File: src/rtl/hazard_scoreboard_if.sv
// Decode/memory-side bundle for the load hazard scoreboard.
// Pure wiring: no latency of its own.
// The master drives issue requests and mem_ack and honours stall; the slave drives status.
interface hazard_scoreboard_if;
  logic       issue_valid;
  logic       issue_is_load;
  logic       issue_writes;
  logic [3:0] issue_dest;
  logic [3:0] src_a;
  logic [3:0] src_b;
  logic       src_a_used;
  logic       src_b_used;
  logic       mem_ack;
  logic       stall;
  logic [15:0] pending;
  logic       wb_valid;
  logic [3:0] wb_dest;
  logic [1:0] load_count;
  logic       ack_err;
  logic [7:0] stall_cycles;

  modport master (
    output issue_valid, issue_is_load, issue_writes, issue_dest,
    output src_a, src_b, src_a_used, src_b_used, mem_ack,
    input  stall, pending, wb_valid, wb_dest, load_count, ack_err, stall_cycles
  );

  modport slave (
    input  issue_valid, issue_is_load, issue_writes, issue_dest,
    input  src_a, src_b, src_a_used, src_b_used, mem_ack,
    output stall, pending, wb_valid, wb_dest, load_count, ack_err, stall_cycles
  );
endinterface

File: src/rtl/hazard_scoreboard.sv
// Tracks up to two outstanding loads and stalls decode on RAW/WAW hazards or a full load queue.
// stall is combinational; pushes/pops land on the next edge, wb_valid pulses the cycle after a pop.
// Backpressure: stall holds decode; a full queue still accepts a load in the same cycle as mem_ack.
module hazard_scoreboard (
  input logic clk,
  input logic rst,
  hazard_scoreboard_if.slave sb
);

  // Two-entry in-order queue of load destinations; head is the oldest load.
  logic [3:0]  head_q;
  logic [3:0]  tail_q;
  logic [1:0]  count_q;
  logic [15:0] pend;
  logic        raw;
  logic        waw;
  logic        full;
  logic        stall;
  logic        push;
  logic        pop;
  logic        spurious;
  logic        wb_valid_q;
  logic [3:0]  wb_dest_q;
  logic        ack_err_q;
  logic [7:0]  stall_cycles_q;

  // Pending mask decoded from the queue registers only, so a popped register stays pending for the pop cycle.
  always_comb begin
    pend = '0;
    if (count_q != 2'd0) pend[head_q] = 1'b1;
    if (count_q == 2'd2) pend[tail_q] = 1'b1;
  end

  // Hazard detection and the handshake qualifiers derived from it.
  always_comb begin
    raw      = (sb.src_a_used & pend[sb.src_a]) | (sb.src_b_used & pend[sb.src_b]);
    waw      = sb.issue_writes & pend[sb.issue_dest];
    full     = sb.issue_is_load & (count_q == 2'd2) & ~sb.mem_ack;
    stall    = sb.issue_valid & (raw | waw | full);
    push     = sb.issue_valid & ~stall & sb.issue_is_load;
    pop      = sb.mem_ack & (count_q != 2'd0);
    spurious = sb.mem_ack & (count_q == 2'd0);
  end

  // Queue update; a full queue can only push when it also pops, so count never exceeds two.
  always_ff @(posedge clk) begin
    if (rst) begin
      head_q  <= '0;
      tail_q  <= '0;
      count_q <= '0;
    end else begin
      case ({push, pop})
        2'b10: begin
          if (count_q == 2'd0) head_q <= sb.issue_dest;
          else                 tail_q <= sb.issue_dest;
          count_q <= count_q + 2'd1;
        end
        2'b01: begin
          head_q  <= tail_q;
          count_q <= count_q - 2'd1;
        end
        2'b11: begin
          if (count_q == 2'd1) begin
            head_q <= sb.issue_dest;
          end else begin
            head_q <= tail_q;
            tail_q <= sb.issue_dest;
          end
        end
        default: ;
      endcase
    end
  end

  // Writeback pulse carrying the register just retired from the head.
  always_ff @(posedge clk) begin
    if (rst) begin
      wb_valid_q <= 1'b0;
      wb_dest_q  <= '0;
    end else begin
      wb_valid_q <= pop;
      if (pop) wb_dest_q <= head_q;
    end
  end

  // Sticky error for an acknowledge that arrives with nothing outstanding.
  always_ff @(posedge clk) begin
    if (rst)           ack_err_q <= 1'b0;
    else if (spurious) ack_err_q <= 1'b1;
  end

  // Saturating stall-cycle counter for performance monitoring.
  always_ff @(posedge clk) begin
    if (rst)                                 stall_cycles_q <= '0;
    else if (stall && stall_cycles_q != 8'hFF) stall_cycles_q <= stall_cycles_q + 8'd1;
  end

  assign sb.stall        = stall;
  assign sb.pending      = pend;
  assign sb.wb_valid     = wb_valid_q;
  assign sb.wb_dest      = wb_dest_q;
  assign sb.load_count   = count_q;
  assign sb.ack_err      = ack_err_q;
  assign sb.stall_cycles = stall_cycles_q;

endmodule
File: src/flat_wrapper.sv
// flat-port wrapper written by rule: the top's interface ports become plain ports
module hazard_scoreboard_flat 
  (clk, rst, sb_issue_valid, sb_issue_is_load, sb_issue_writes, sb_issue_dest, sb_src_a, sb_src_b, sb_src_a_used, sb_src_b_used, sb_mem_ack, sb_stall, sb_pending, sb_wb_valid, sb_wb_dest, sb_load_count, sb_ack_err, sb_stall_cycles);
  hazard_scoreboard_if sb_i ();
  input logic clk;
  input logic rst;
  input wire logic [$bits(sb_i.issue_valid)-1:0] sb_issue_valid;
  input wire logic [$bits(sb_i.issue_is_load)-1:0] sb_issue_is_load;
  input wire logic [$bits(sb_i.issue_writes)-1:0] sb_issue_writes;
  input wire logic [$bits(sb_i.issue_dest)-1:0] sb_issue_dest;
  input wire logic [$bits(sb_i.src_a)-1:0] sb_src_a;
  input wire logic [$bits(sb_i.src_b)-1:0] sb_src_b;
  input wire logic [$bits(sb_i.src_a_used)-1:0] sb_src_a_used;
  input wire logic [$bits(sb_i.src_b_used)-1:0] sb_src_b_used;
  input wire logic [$bits(sb_i.mem_ack)-1:0] sb_mem_ack;
  output wire logic [$bits(sb_i.stall)-1:0] sb_stall;
  output wire logic [$bits(sb_i.pending)-1:0] sb_pending;
  output wire logic [$bits(sb_i.wb_valid)-1:0] sb_wb_valid;
  output wire logic [$bits(sb_i.wb_dest)-1:0] sb_wb_dest;
  output wire logic [$bits(sb_i.load_count)-1:0] sb_load_count;
  output wire logic [$bits(sb_i.ack_err)-1:0] sb_ack_err;
  output wire logic [$bits(sb_i.stall_cycles)-1:0] sb_stall_cycles;
  assign sb_i.issue_valid = sb_issue_valid;
  assign sb_i.issue_is_load = sb_issue_is_load;
  assign sb_i.issue_writes = sb_issue_writes;
  assign sb_i.issue_dest = sb_issue_dest;
  assign sb_i.src_a = sb_src_a;
  assign sb_i.src_b = sb_src_b;
  assign sb_i.src_a_used = sb_src_a_used;
  assign sb_i.src_b_used = sb_src_b_used;
  assign sb_i.mem_ack = sb_mem_ack;
  assign sb_stall = sb_i.stall;
  assign sb_pending = sb_i.pending;
  assign sb_wb_valid = sb_i.wb_valid;
  assign sb_wb_dest = sb_i.wb_dest;
  assign sb_load_count = sb_i.load_count;
  assign sb_ack_err = sb_i.ack_err;
  assign sb_stall_cycles = sb_i.stall_cycles;
  hazard_scoreboard u_core (.clk(clk), .rst(rst), .sb(sb_i));
endmodule
File: config.mk
export PLATFORM = ihp-sg13g2
export DESIGN_NAME = hazard_scoreboard_flat
export DESIGN_NICKNAME = d
export VERILOG_FILES = /design/src/rtl/hazard_scoreboard_if.sv /design/src/rtl/hazard_scoreboard.sv /design/src/flat_wrapper.sv
export SDC_FILE = /design/constraint.sdc
export NUM_CORES = 1
export LEC_CHECK = 0
export BUFFER_PORTS_ARGS = -buffer_cell sg13g2_buf_4
export CORE_MARGIN = 25
export CORE_UTILIZATION = 62
export CTS_CLUSTER_SIZE = 8
export DETAILED_ROUTE_END_ITERATION = 8
export PLACE_DENSITY_LB_ADDON = 0.1
export SLEW_MARGIN = 20
export SYNTH_ARGS = -nofsm -noshare
export SYNTH_HDL_FRONTEND = slang
export SYNTH_SLANG_ARGS = --single-unit
File: constraint.sdc
create_clock -name clk -period 2.8 [get_ports clk]
set_input_delay 0.14 -clock clk [delete_from_list [all_inputs] [get_ports clk]]
set_output_delay 0.14 -clock clk [all_outputs]
set_load 0.03 [all_outputs]
==> results of run 1 <==
[state kept, by name, summed over array words and instances (netlist names)]
name,cells
u_core.sb.stall_cycles,8
u_core.sb.wb_dest,4
u_core.tail_q,4
u_core.sb.wb_valid,1
u_core.sb.ack_err,1
u_core.head_q,4
u_core.sb.load_count,2
[stage by stage]
| step | utilization [%] | area, sq um | instances |
|---|---|---|---|
| 2_1_floorplan | - | 4430 | 358 |
| 3_3_place_gp | 77.8 | 5070 | 411 |
| 3_5_place_dp | 77.8 | 5070 | 411 |
| 4_1_cts | 78.9 | 5140 | 416 |
| 5_1_grt | 78.9 | 5140 | 416 |
| 6_report | 78.9 | 5140 | 416 |
[cells in the mapped netlist (all sizes together)]
library cell,n,area (sq um)
a21o,7,88.9
nand3b,1,12.7
nor2b,27,252
a22oi,3,32.5
dfrbpq,24,1180
inv,21,114
nand3,48,435
mux2,10,181
mux4,4,152
a21oi,30,278
tiehi,1,7.26
nor3,3,27.2
nor4,2,21.8
and4,1,14.5
nor2,40,294
or4,2,29.0
or2,2,18.1
buf,18,256
and2,24,218
nand2b,5,45.4
o21ai,9,81.6
a221oi,9,131
and3,2,25.4
nand4,19,207
nand2,23,167
[final timing paths]
path	end	slack (ps)
max	u_core.head_q[2]	540
min	u_core.sb.stall_cycles[7]	90
max reg2reg	u_core.head_q[2]	540
min reg2reg	u_core.sb.ack_err	290
[cell type report]
cell class,instances,area [sq um]
Timing Repair Buffer,71,893
Fill cell,311,1370
Multi-Input combinational cell,271,2710
Inverter,21,114
Sequential cell,24,1180
Clock buffer,5,72.6
Tie cell,24,174
[metal layers]
metal	track usage (%)	up-vias
Metal3	12.7	141
Metal1	-	1342
Metal2	20.1	1184
Metal5	0	-
Metal4	0.339	0
[kinds of logic (layout without fill, tap and decap cells)]
group / count (synthesis) / count (layout)
DFF: 24 / 24
muxes: 14 / 14
other: 1 / 24
buffers and inverters: 39 / 97
AOI/OAI and AO/OA: 58 / 58
and+or+nand+nor: 199 / 199
[power by group through the flow]
stage / Clock, mW / Combinational, mW / Sequential (mW)
after floorplan: 0 / 0.0939 / 0.491
after global placement: 0 / 0.134 / 0.489
after detailed placement: 0 / 0.136 / 0.489
after CTS: 0.141 / 0.137 / 0.483
after global routing: 0.156 / 0.151 / 0.483
final: 0.138 / 0.140 / 0.483
[worst max-delay path, cell delays in order, from the launching register on]
cell,delay [ps]
sg13g2_dfrbpq_1,210
sg13g2_or2_1,140
sg13g2_buf_1,140
sg13g2_buf_1,160
sg13g2_nand3_1,110
sg13g2_a21oi_1,80
sg13g2_or4_1,190
sg13g2_or4_1,170
sg13g2_a221oi_1,340
sg13g2_buf_1,240
sg13g2_nand2_1,160
sg13g2_a221oi_1,180
==> results by group, run 1 <==
Outcome
  – Outcome: completed

Power
  – Combinational fraction of design power: 18.4%
  – Reported net switching power: 0.163 mW
  – Clock Power Share: 18.1%
  – Peak VDD IR: 1.51 mV
  – Power Total: 0.762 mW
  – Internal Dissipation: 0.598 mW
  – Leak pwr: 114 nW
  – Ratio of total power to cell area: 148 nW/um^2
  – Reg power frac: 63.5%
  – Switching fraction of total power: 21.4%

Global route
  – Number of antenna violations at the first check in global routing: 0
  – Vias in the first global route: 2623
  – Maximum number of pins on one net before global-route repair: 9
  – Global route total overflow: 0
  – Combined global-route utilization of all metal layers: 8.07%
  – Wire length of the first global-routing pass: 16.4 mm

Critical path
  – Worst Setup Start Kind: flip-flop
  – Register-to-Register Path Depth: 11
  – Crit path kind: flip-flop to flip-flop
  – CP Launch Point: u_core.sb.load_count[1]
  – Element type at the critical path end: flip-flop
  – Source of the worst register-to-register timing path: u_core.sb.load_count[1]
  – Critical path arrival: 2320 ps
  – Data required time of the worst path: 2850 ps
  – Maximum fanout count along the critical path: 8

STA
  – Layout Skew: 5.39 ps
  – Number of setup violations in the final report: 0
  – Transition time at the pin with the least slew margin: 392 ps
  – Final hold viol count: 0
  – Number of max-fanout violations in the final report: 0
  – Setup repair after global routing missed its margin: false
  – Share of the cycle needed by the critical path after routing: 80.9%
  – Normalized max-slew margin: 84.4%
  – Post-Route Hold Slack: 93.1 ps
  – Slack of the critical path: 536 ps
  – Peak clock frequency supported by timing: 442 MHz
  – Final period demand of the worst path: 2260 ps
  – Setup TNS: 0 ps
  – Final slew viol count: 0

Routing
  – Routed wire length: 10.5 mm
  – Ratio of routed vias to standard cells: 6.41
  – Total via count in the routed design: 2667
  – Metal3 WL: 4.62 mm
  – Remaining antenna violation count: 0
  – Number of design rule violations left after detail routing: 0
  – Detailed-routing iteration count for the pre-antenna-repair pass: 4
  – First-iteration detailed-routing DRC count: 230
  – Mean routed wirelength per cell: 25.4 um
  – DRT Metal2 WL: 5.27 mm
  – Highest routed layer: Metal4
  – Routed Metal4 length: 661 um

Logic synthesis
  – Sequential share of the synthesized area: 27.6%
  – Compound-gate portion of the synthesized area: 14.3%
  – Number of synthesized register bits: 24
  – Mapped Cells: 335
  – Post-synth design cell area: 4270 sq um
  – Per-instance average area after synthesis: 12.7 sq um
  – Combinational family with the most area after synthesis: simple AND/OR/NAND/NOR gates
  – Number of distinct library cells after synthesis: 31
  – Multiplexer area fraction after synthesis: 7.83%
  – YS warnings: 1
  – Xor/xnor share of the synthesized area: 0%
  – Simple-gate share of the synthesized area: 41.4%

Worst hold path
  – Depth of the worst hold-timing path: 2
  – Worst Hold Launch: rst
  – Hold WC Path Type: input port to flip-flop

Floorplan
  – Die Span Y: 133 um
  – Inserted tap cell count: 0
  – Initial standard-cell utilization of the core: 65.5%
  – Floorplan Core Area: 6520 sq um
  – Floorplan die area: 17700 sq um
  – DIE WIDTH: 133 um
  – Standard-cell row count: 21
  – Number of ports placed on the die boundary: 53

Clock network
  – Worst skew pair latency: 190 ps
  – Number of clock buffers inserted by TritonCTS: 5
  – Number of buffers added to fix hold violations after cts: 0
  – Largest buffer count on any clock path: 2
  – # resized after CTS: 0
  – CTS tree: built
  – CTS clock-pin slew for the worst setup and hold paths: 50 ps
  – Clock root buffer: sg13g2_buf_4
  – Maximum level of the CTS H-tree: 2
  – Sinks on the clock net: 24
  – Post-CTS repair timing setup buffer count: 0

Placement
  – Port bufs: 52
  – Worst slack, placed: 563 ps
  – Final RePlAce weighted congestion: 0.575
  – HPWL Detailed: 8.77 mm

Finish
  – Layout Area Growth over Synthesis: 20.5%
  – Layout net count: 438
  – Most common cell after layout, fill and taps aside: sg13g2_buf_4
  – Fraction of final layout cells with drive strength greater than 1: 14.7%
  – Commonest cells after routing, fill and taps aside: sg13g2_buf_4 (57), sg13g2_nand3_1 (48), sg13g2_nor2_1 (39), sg13g2_a21oi_1 (29), sg13g2_nor2b_1 (25)
  – Antenna Cells: 0

Flow run
  – Number of violations of the max-capacitance limit: 0
No activity file was read; power rests on OpenSTA's default activity.
==> run 2, diff against run 1 <==
Settings changed: CORE_UTILIZATION 62 to 57.
Clock period 2.8 ns to 2.3 ns, I/O delays scaled along.
==> results by group, run 2 (synthesized netlist as in run 1, its figures left out) <==
Outcome
  – Outcome: completed

Power
  – Reg power frac: 63.3%
  – Peak VDD IR: 2.43 mV
  – Clock Power Share: 18.2%
  – Combinational fraction of design power: 18.5%
  – Leak pwr: 150 nW
  – Reported net switching power: 0.198 mW
  – Switching fraction of total power: 21.2%
  – Ratio of total power to cell area: 179 nW/um^2
  – Internal Dissipation: 0.733 mW

Global route
  – Wire length of the first global-routing pass: 16.1 mm
  – Combined global-route utilization of all metal layers: 7.64%
  – Number of antenna violations at the first check in global routing: 0
  – Vias in the first global route: 2549
  – Global route total overflow: 0
  – Maximum number of pins on one net before global-route repair: 9

Placement
  – Final RePlAce weighted congestion: 0.564
  – Port bufs: 52
  – HPWL Detailed: 8.47 mm

Worst hold path
  – Hold WC Path Type: input port to flip-flop

Critical path
  – Capturing point of the worst reg2reg path: u_core.sb.stall_cycles[5]
  – Element type at the critical path end: output port
  – Critical path arrival: 2040 ps
  – Register-to-Register Path Depth: 12
  – Crit path kind: flip-flop to output port
  – Source of the worst register-to-register timing path: u_core.sb.load_count[1]
  – Worst setup path endpoint: sb_stall
  – Worst reg-to-reg setup slack: 240 ps
  – Maximum fanout count along the critical path: 8
  – Data required time of the worst path: 2180 ps
  – CP Launch Point: u_core.sb.load_count[1]
  – Worst Setup Start Kind: flip-flop

Routing
  – Detailed-routing iteration count for the pre-antenna-repair pass: 4
  – Ratio of routed vias to standard cells: 6.17
  – Total via count in the routed design: 2618
  – Remaining antenna violation count: 0
  – First-iteration detailed-routing DRC count: 225
  – Number of design rule violations left after detail routing: 0
  – Mean routed wirelength per cell: 23.9 um
  – Routed wire length: 10.1 mm

STA
  – Setup TNS: 0 ps
  – Final slew viol count: 0
  – Normalized max-slew margin: 89.6%
  – Peak clock frequency supported by timing: 464 MHz
  – Number of setup violations in the final report: 0
  – Final period demand of the worst path: 2160 ps
  – Setup repair after global routing missed its margin: false
  – Number of max-fanout violations in the final report: 0
  – Transition time at the pin with the least slew margin: 262 ps
  – Final hold viol count: 0
  – Share of the cycle needed by the critical path after routing: 93.8%
  – Layout Skew: 6.32 ps
  – Post-Route Hold Slack: 108 ps

Finish
  – Commonest cells after routing, fill and taps aside: sg13g2_buf_4 (57), sg13g2_nand3_1 (48), sg13g2_nor2_1 (39), sg13g2_a21oi_1 (29), sg13g2_nor2b_1 (25)
  – Layout net count: 446
  – Fraction of final layout cells with drive strength greater than 1: 15.6%
  – Most common cell after layout, fill and taps aside: sg13g2_buf_4
  – Antenna Cells: 0
  – Layout Area Growth over Synthesis: 22.1%
  – Number of filler cells placed in the layout: 370
  – Flip-flop count of the largest register after layout: 8

Flow run
  – Number of violations of the max-capacitance limit: 0

Clock network
  – Worst skew pair latency: 190 ps
  – Maximum level of the CTS H-tree: 2
  – Number of clock buffers inserted by TritonCTS: 5
  – Clock root buffer: sg13g2_buf_4
  – Largest buffer count on any clock path: 2
  – Sinks on the clock net: 24
  – CTS clock-pin slew for the worst setup and hold paths: 50 ps
  – CTS tree: built

Floorplan
  – Floorplan Core Area: 7150 sq um
  – Number of ports placed on the die boundary: 53
  – Die Span Y: 137 um
  – Initial standard-cell utilization of the core: 59.7%
  – Standard-cell row count: 22
  – DIE WIDTH: 137 um
  – Inserted tap cell count: 0
  – Floorplan die area: 18600 sq um
## run 2: cell count changes in the layout (fill, tap and decap cells not counted)
cell / delta
sg13g2_buf_1: +3
sg13g2_buf_2: +5
## run 2: area by class of cell
type	count	area, sq um	share of cell area, %
clock buffer	5	72.6	1.39
inverter	21	114	2.19
multi-input combinational	271	2710	52.1
sequential	24	1180	22.6
tie	24	174	3.34
timing repair buffer	79	960	18.4
## run 2: worst min path at each step
stage / depth (start not counted) / end / slack, ps / startpoint
after floorplan: 2 / u_core.sb.wb_valid / 260 / sb_mem_ack
after global placement: 2 / u_core.sb.ack_err / 270 / u_core.sb.ack_err
after detailed placement: 2 / u_core.sb.ack_err / 290 / u_core.sb.ack_err
after CTS: 3 / u_core.sb.ack_err / 100 / sb_mem_ack
after global routing: 3 / u_core.sb.ack_err / 100 / sb_mem_ack
final: 3 / u_core.sb.ack_err / 110 / sb_mem_ack
## run 2: power by group through the flow
stage	registers, mW	clock network, mW	logic, mW
after CTS	0.589	0.175	0.168
after detailed placement	0.596	0	0.165
after floorplan	0.597	0	0.114
after global placement	0.596	0	0.164
final	0.589	0.170	0.172
after global routing	0.589	0.189	0.187
## run 2: layer usage
layer	routed length [um]	vias to the layer above	global-route usage (%)
Metal3	4430	103	12.3
Metal1	-	1354	-
Metal5	0	-	0
Metal2	5290	1161	19.0
Metal4	419	0	0.0757
## run 2: worst max-delay path, cell delays in order (launching register included)
cell	delay (ps)
sg13g2_dfrbpq_1	230
sg13g2_or2_1	190
sg13g2_buf_2	170
sg13g2_nand3_1	140
sg13g2_and2_1	140
sg13g2_mux4_1	240
sg13g2_a221oi_1	160
sg13g2_a221oi_1	110
sg13g2_buf_2	130
sg13g2_buf_1	100
sg13g2_nand2_1	60
sg13g2_and2_1	100
sg13g2_buf_4	100
## run 2: per-stage QoR
stage	utilization (%)	cells	worst slack, ps	area (sq um)	power [mW]
floorplan	-	358	415	4430	0.712
global placement	71.2	413	112	5090	0.759
detailed placement	71.2	413	69.9	5090	0.762
CTS	72.5	421	71.1	5180	0.932
global route	72.9	424	30.7	5210	0.966
finish	72.9	424	143	5210	0.930
## run 2: timing repair
| item | 4_1_cts | 5_1_grt |
|---|---|---|
| resized for setup | 0 | 2 |
| pin swaps | 1 | 2 |
| setup endpoints to repair | 1 | 1 |
| setup buffers | 3 | 3 |
| hold buffers | 0 | 0 |
==> run 3, diff against run 2 <==
Settings changed: MAX_ROUTING_LAYER from default to Metal4.
==> results by group, run 3 (synthesized netlist as in run 1, its figures left out) <==
Outcome
  – Outcome: completed

Finish
  – Fin area: 5210 sq um
  – Core occupancy in the finished layout: 72.9%
  – Fraction of final layout cells with drive strength greater than 1: 15.6%
  – Flip-flop count of the largest register after layout: 8
  – Final std cells w/o fill: 424
  – Commonest cells after routing, fill and taps aside: sg13g2_buf_4 (57), sg13g2_nand3_1 (48), sg13g2_nor2_1 (39), sg13g2_a21oi_1 (29), sg13g2_nor2b_1 (25)
  – Layout net count: 446
  – Most common cell after layout, fill and taps aside: sg13g2_buf_4
  – Layout Area Growth over Synthesis: 22.1%
  – Antenna Cells: 0

Routing
  – First-iteration detailed-routing DRC count: 229
  – Remaining antenna violation count: 0
  – Ratio of routed vias to standard cells: 6.21
  – Detailed-routing iteration count for the pre-antenna-repair pass: 5
  – Total via count in the routed design: 2634
  – Number of design rule violations left after detail routing: 0
  – Mean routed wirelength per cell: 24.2 um
  – Routed wire length: 10.2 mm

Global route
  – Maximum number of pins on one net before global-route repair: 9
  – Number of antenna violations at the first check in global routing: 0
  – Wire length of the first global-routing pass: 16.1 mm
  – Vias in the first global route: 2564
  – Combined global-route utilization of all metal layers: 10.6%
  – Global route total overflow: 0

Critical path
  – Cell-by-cell trace of the critical path: or2_1 > buf_2 > nand3_1 > and2_1 > mux4_1 > a221oi_1 > a221oi_1 > buf_2 > buf_1 > nand2_1 > and2_1 > buf_4
  – CP max stage delay: 230 ps
  – Maximum fanout count along the critical path: 8
  – Critical path arrival: 2030 ps
  – Data required time of the worst path: 2180 ps
  – Slowest CP cell: sg13g2_mux4_1
  – Worst Setup Start Kind: flip-flop
  – Crit path kind: flip-flop to output port
  – Element type at the critical path end: output port

STA
  – Setup repair after global routing missed its margin: false
  – Transition time at the pin with the least slew margin: 259 ps
  – Normalized max-slew margin: 89.7%
  – Number of setup violations in the final report: 0
  – Final hold viol count: 0
  – Slack of the critical path: 153 ps
  – Share of the cycle needed by the critical path after routing: 93.4%
  – Post-Route Hold Slack: 111 ps
  – Number of max-fanout violations in the final report: 0
  – Peak clock frequency supported by timing: 466 MHz
  – Final period demand of the worst path: 2150 ps
  – Layout Skew: 7.19 ps
  – Setup TNS: 0 ps
  – Final slew viol count: 0

Placement
  – Port bufs: 52
  – Placed cells: 413
  – Instance area after placement: 5090 sq um
  – Final RePlAce weighted congestion: 0.707
  – HPWL Detailed: 8.47 mm
  – Worst slack, placed: 69.9 ps

Clock network
  – Largest buffer count on any clock path: 2
  – CTS tree: built
  – Sinks on the clock net: 24
  – Maximum level of the CTS H-tree: 2
  – Clock root buffer: sg13g2_buf_4
  – Number of clock buffers inserted by TritonCTS: 5
  – Worst skew pair latency: 190 ps
  – CTS clock-pin slew for the worst setup and hold paths: 50 ps

Floorplan
  – Floorplan Core Area: 7150 sq um
  – Floorplan die area: 18600 sq um
  – Inserted tap cell count: 0
  – Initial standard-cell utilization of the core: 59.7%
  – Number of ports placed on the die boundary: 53
  – DIE WIDTH: 137 um
  – Die Span Y: 137 um
  – Standard-cell row count: 22

Power
  – Ratio of total power to cell area: 178 nW/um^2
  – Peak VDD IR: 2.42 mV
  – Leak pwr: 150 nW
  – Power Total: 0.930 mW

Worst hold path
  – Hold WC Path Type: input port to flip-flop

Flow run
  – Number of violations of the max-capacitance limit: 0
[run 3: cell counts in the layout (fill, tap and decap cells not counted)]
No cell type changed its count.
[run 3: critical path, delay by kind of cell, from the launching register on]
| kind | cells | cell delay, ps |
|---|---|---|
| simple gates | 5 | 620 |
| buf+inv | 4 | 490 |
| compound gates | 2 | 270 |
| mux | 1 | 230 |
| flops | 1 | 220 |
[run 3: power breakdown]
| group | switching [mW] | total (mW) | internal, mW |
|---|---|---|---|
| clock | 0.0884 | 0.169 | 0.0802 |
| sequential | 0.00958 | 0.589 | 0.579 |
| combinational | 0.0992 | 0.172 | 0.0730 |
| total | 0.197 | 0.930 | 0.733 |
[run 3: per-layer routing]
| layer | routed length (um) | track usage, % |
|---|---|---|
| Metal3 | 4500 | 12.3 |
| Metal2 | 5290 | 19.0 |
| Metal5 | 0 | - |
| Metal4 | 451 | 0.0505 |
[run 3: path summary, 6_finish.rpt]
check / start / to / slack, ps / depth (start not counted)
max reg2reg: u_core.sb.load_count[1] / u_core.sb.stall_cycles[5] / 250 / 12
min reg2reg: u_core.sb.ack_err / u_core.sb.ack_err / 300 / 2
min: sb_mem_ack / u_core.sb.ack_err / 110 / 3
max: u_core.sb.load_count[1] / sb_stall / 150 / 12
[run 3: area by class of cell]
cell class,count,area [sq um]
multi-input cells,271,2710
clock buffers,5,72.6
tie cells,24,174
fillers,370,1940
repair buffers,79,960
inverters,21,114
flip-flops and latches,24,1180
[run 3: what timing repair did]
action | 4_1_cts | 5_1_grt
endpoints found under the setup margin | 1 | 1
hold buffers | 0 | 0
setup buffers | 3 | 3
pin swaps | 1 | 2
endpoints found under the hold margin | 0 | 0
gates resized for setup | 0 | 2
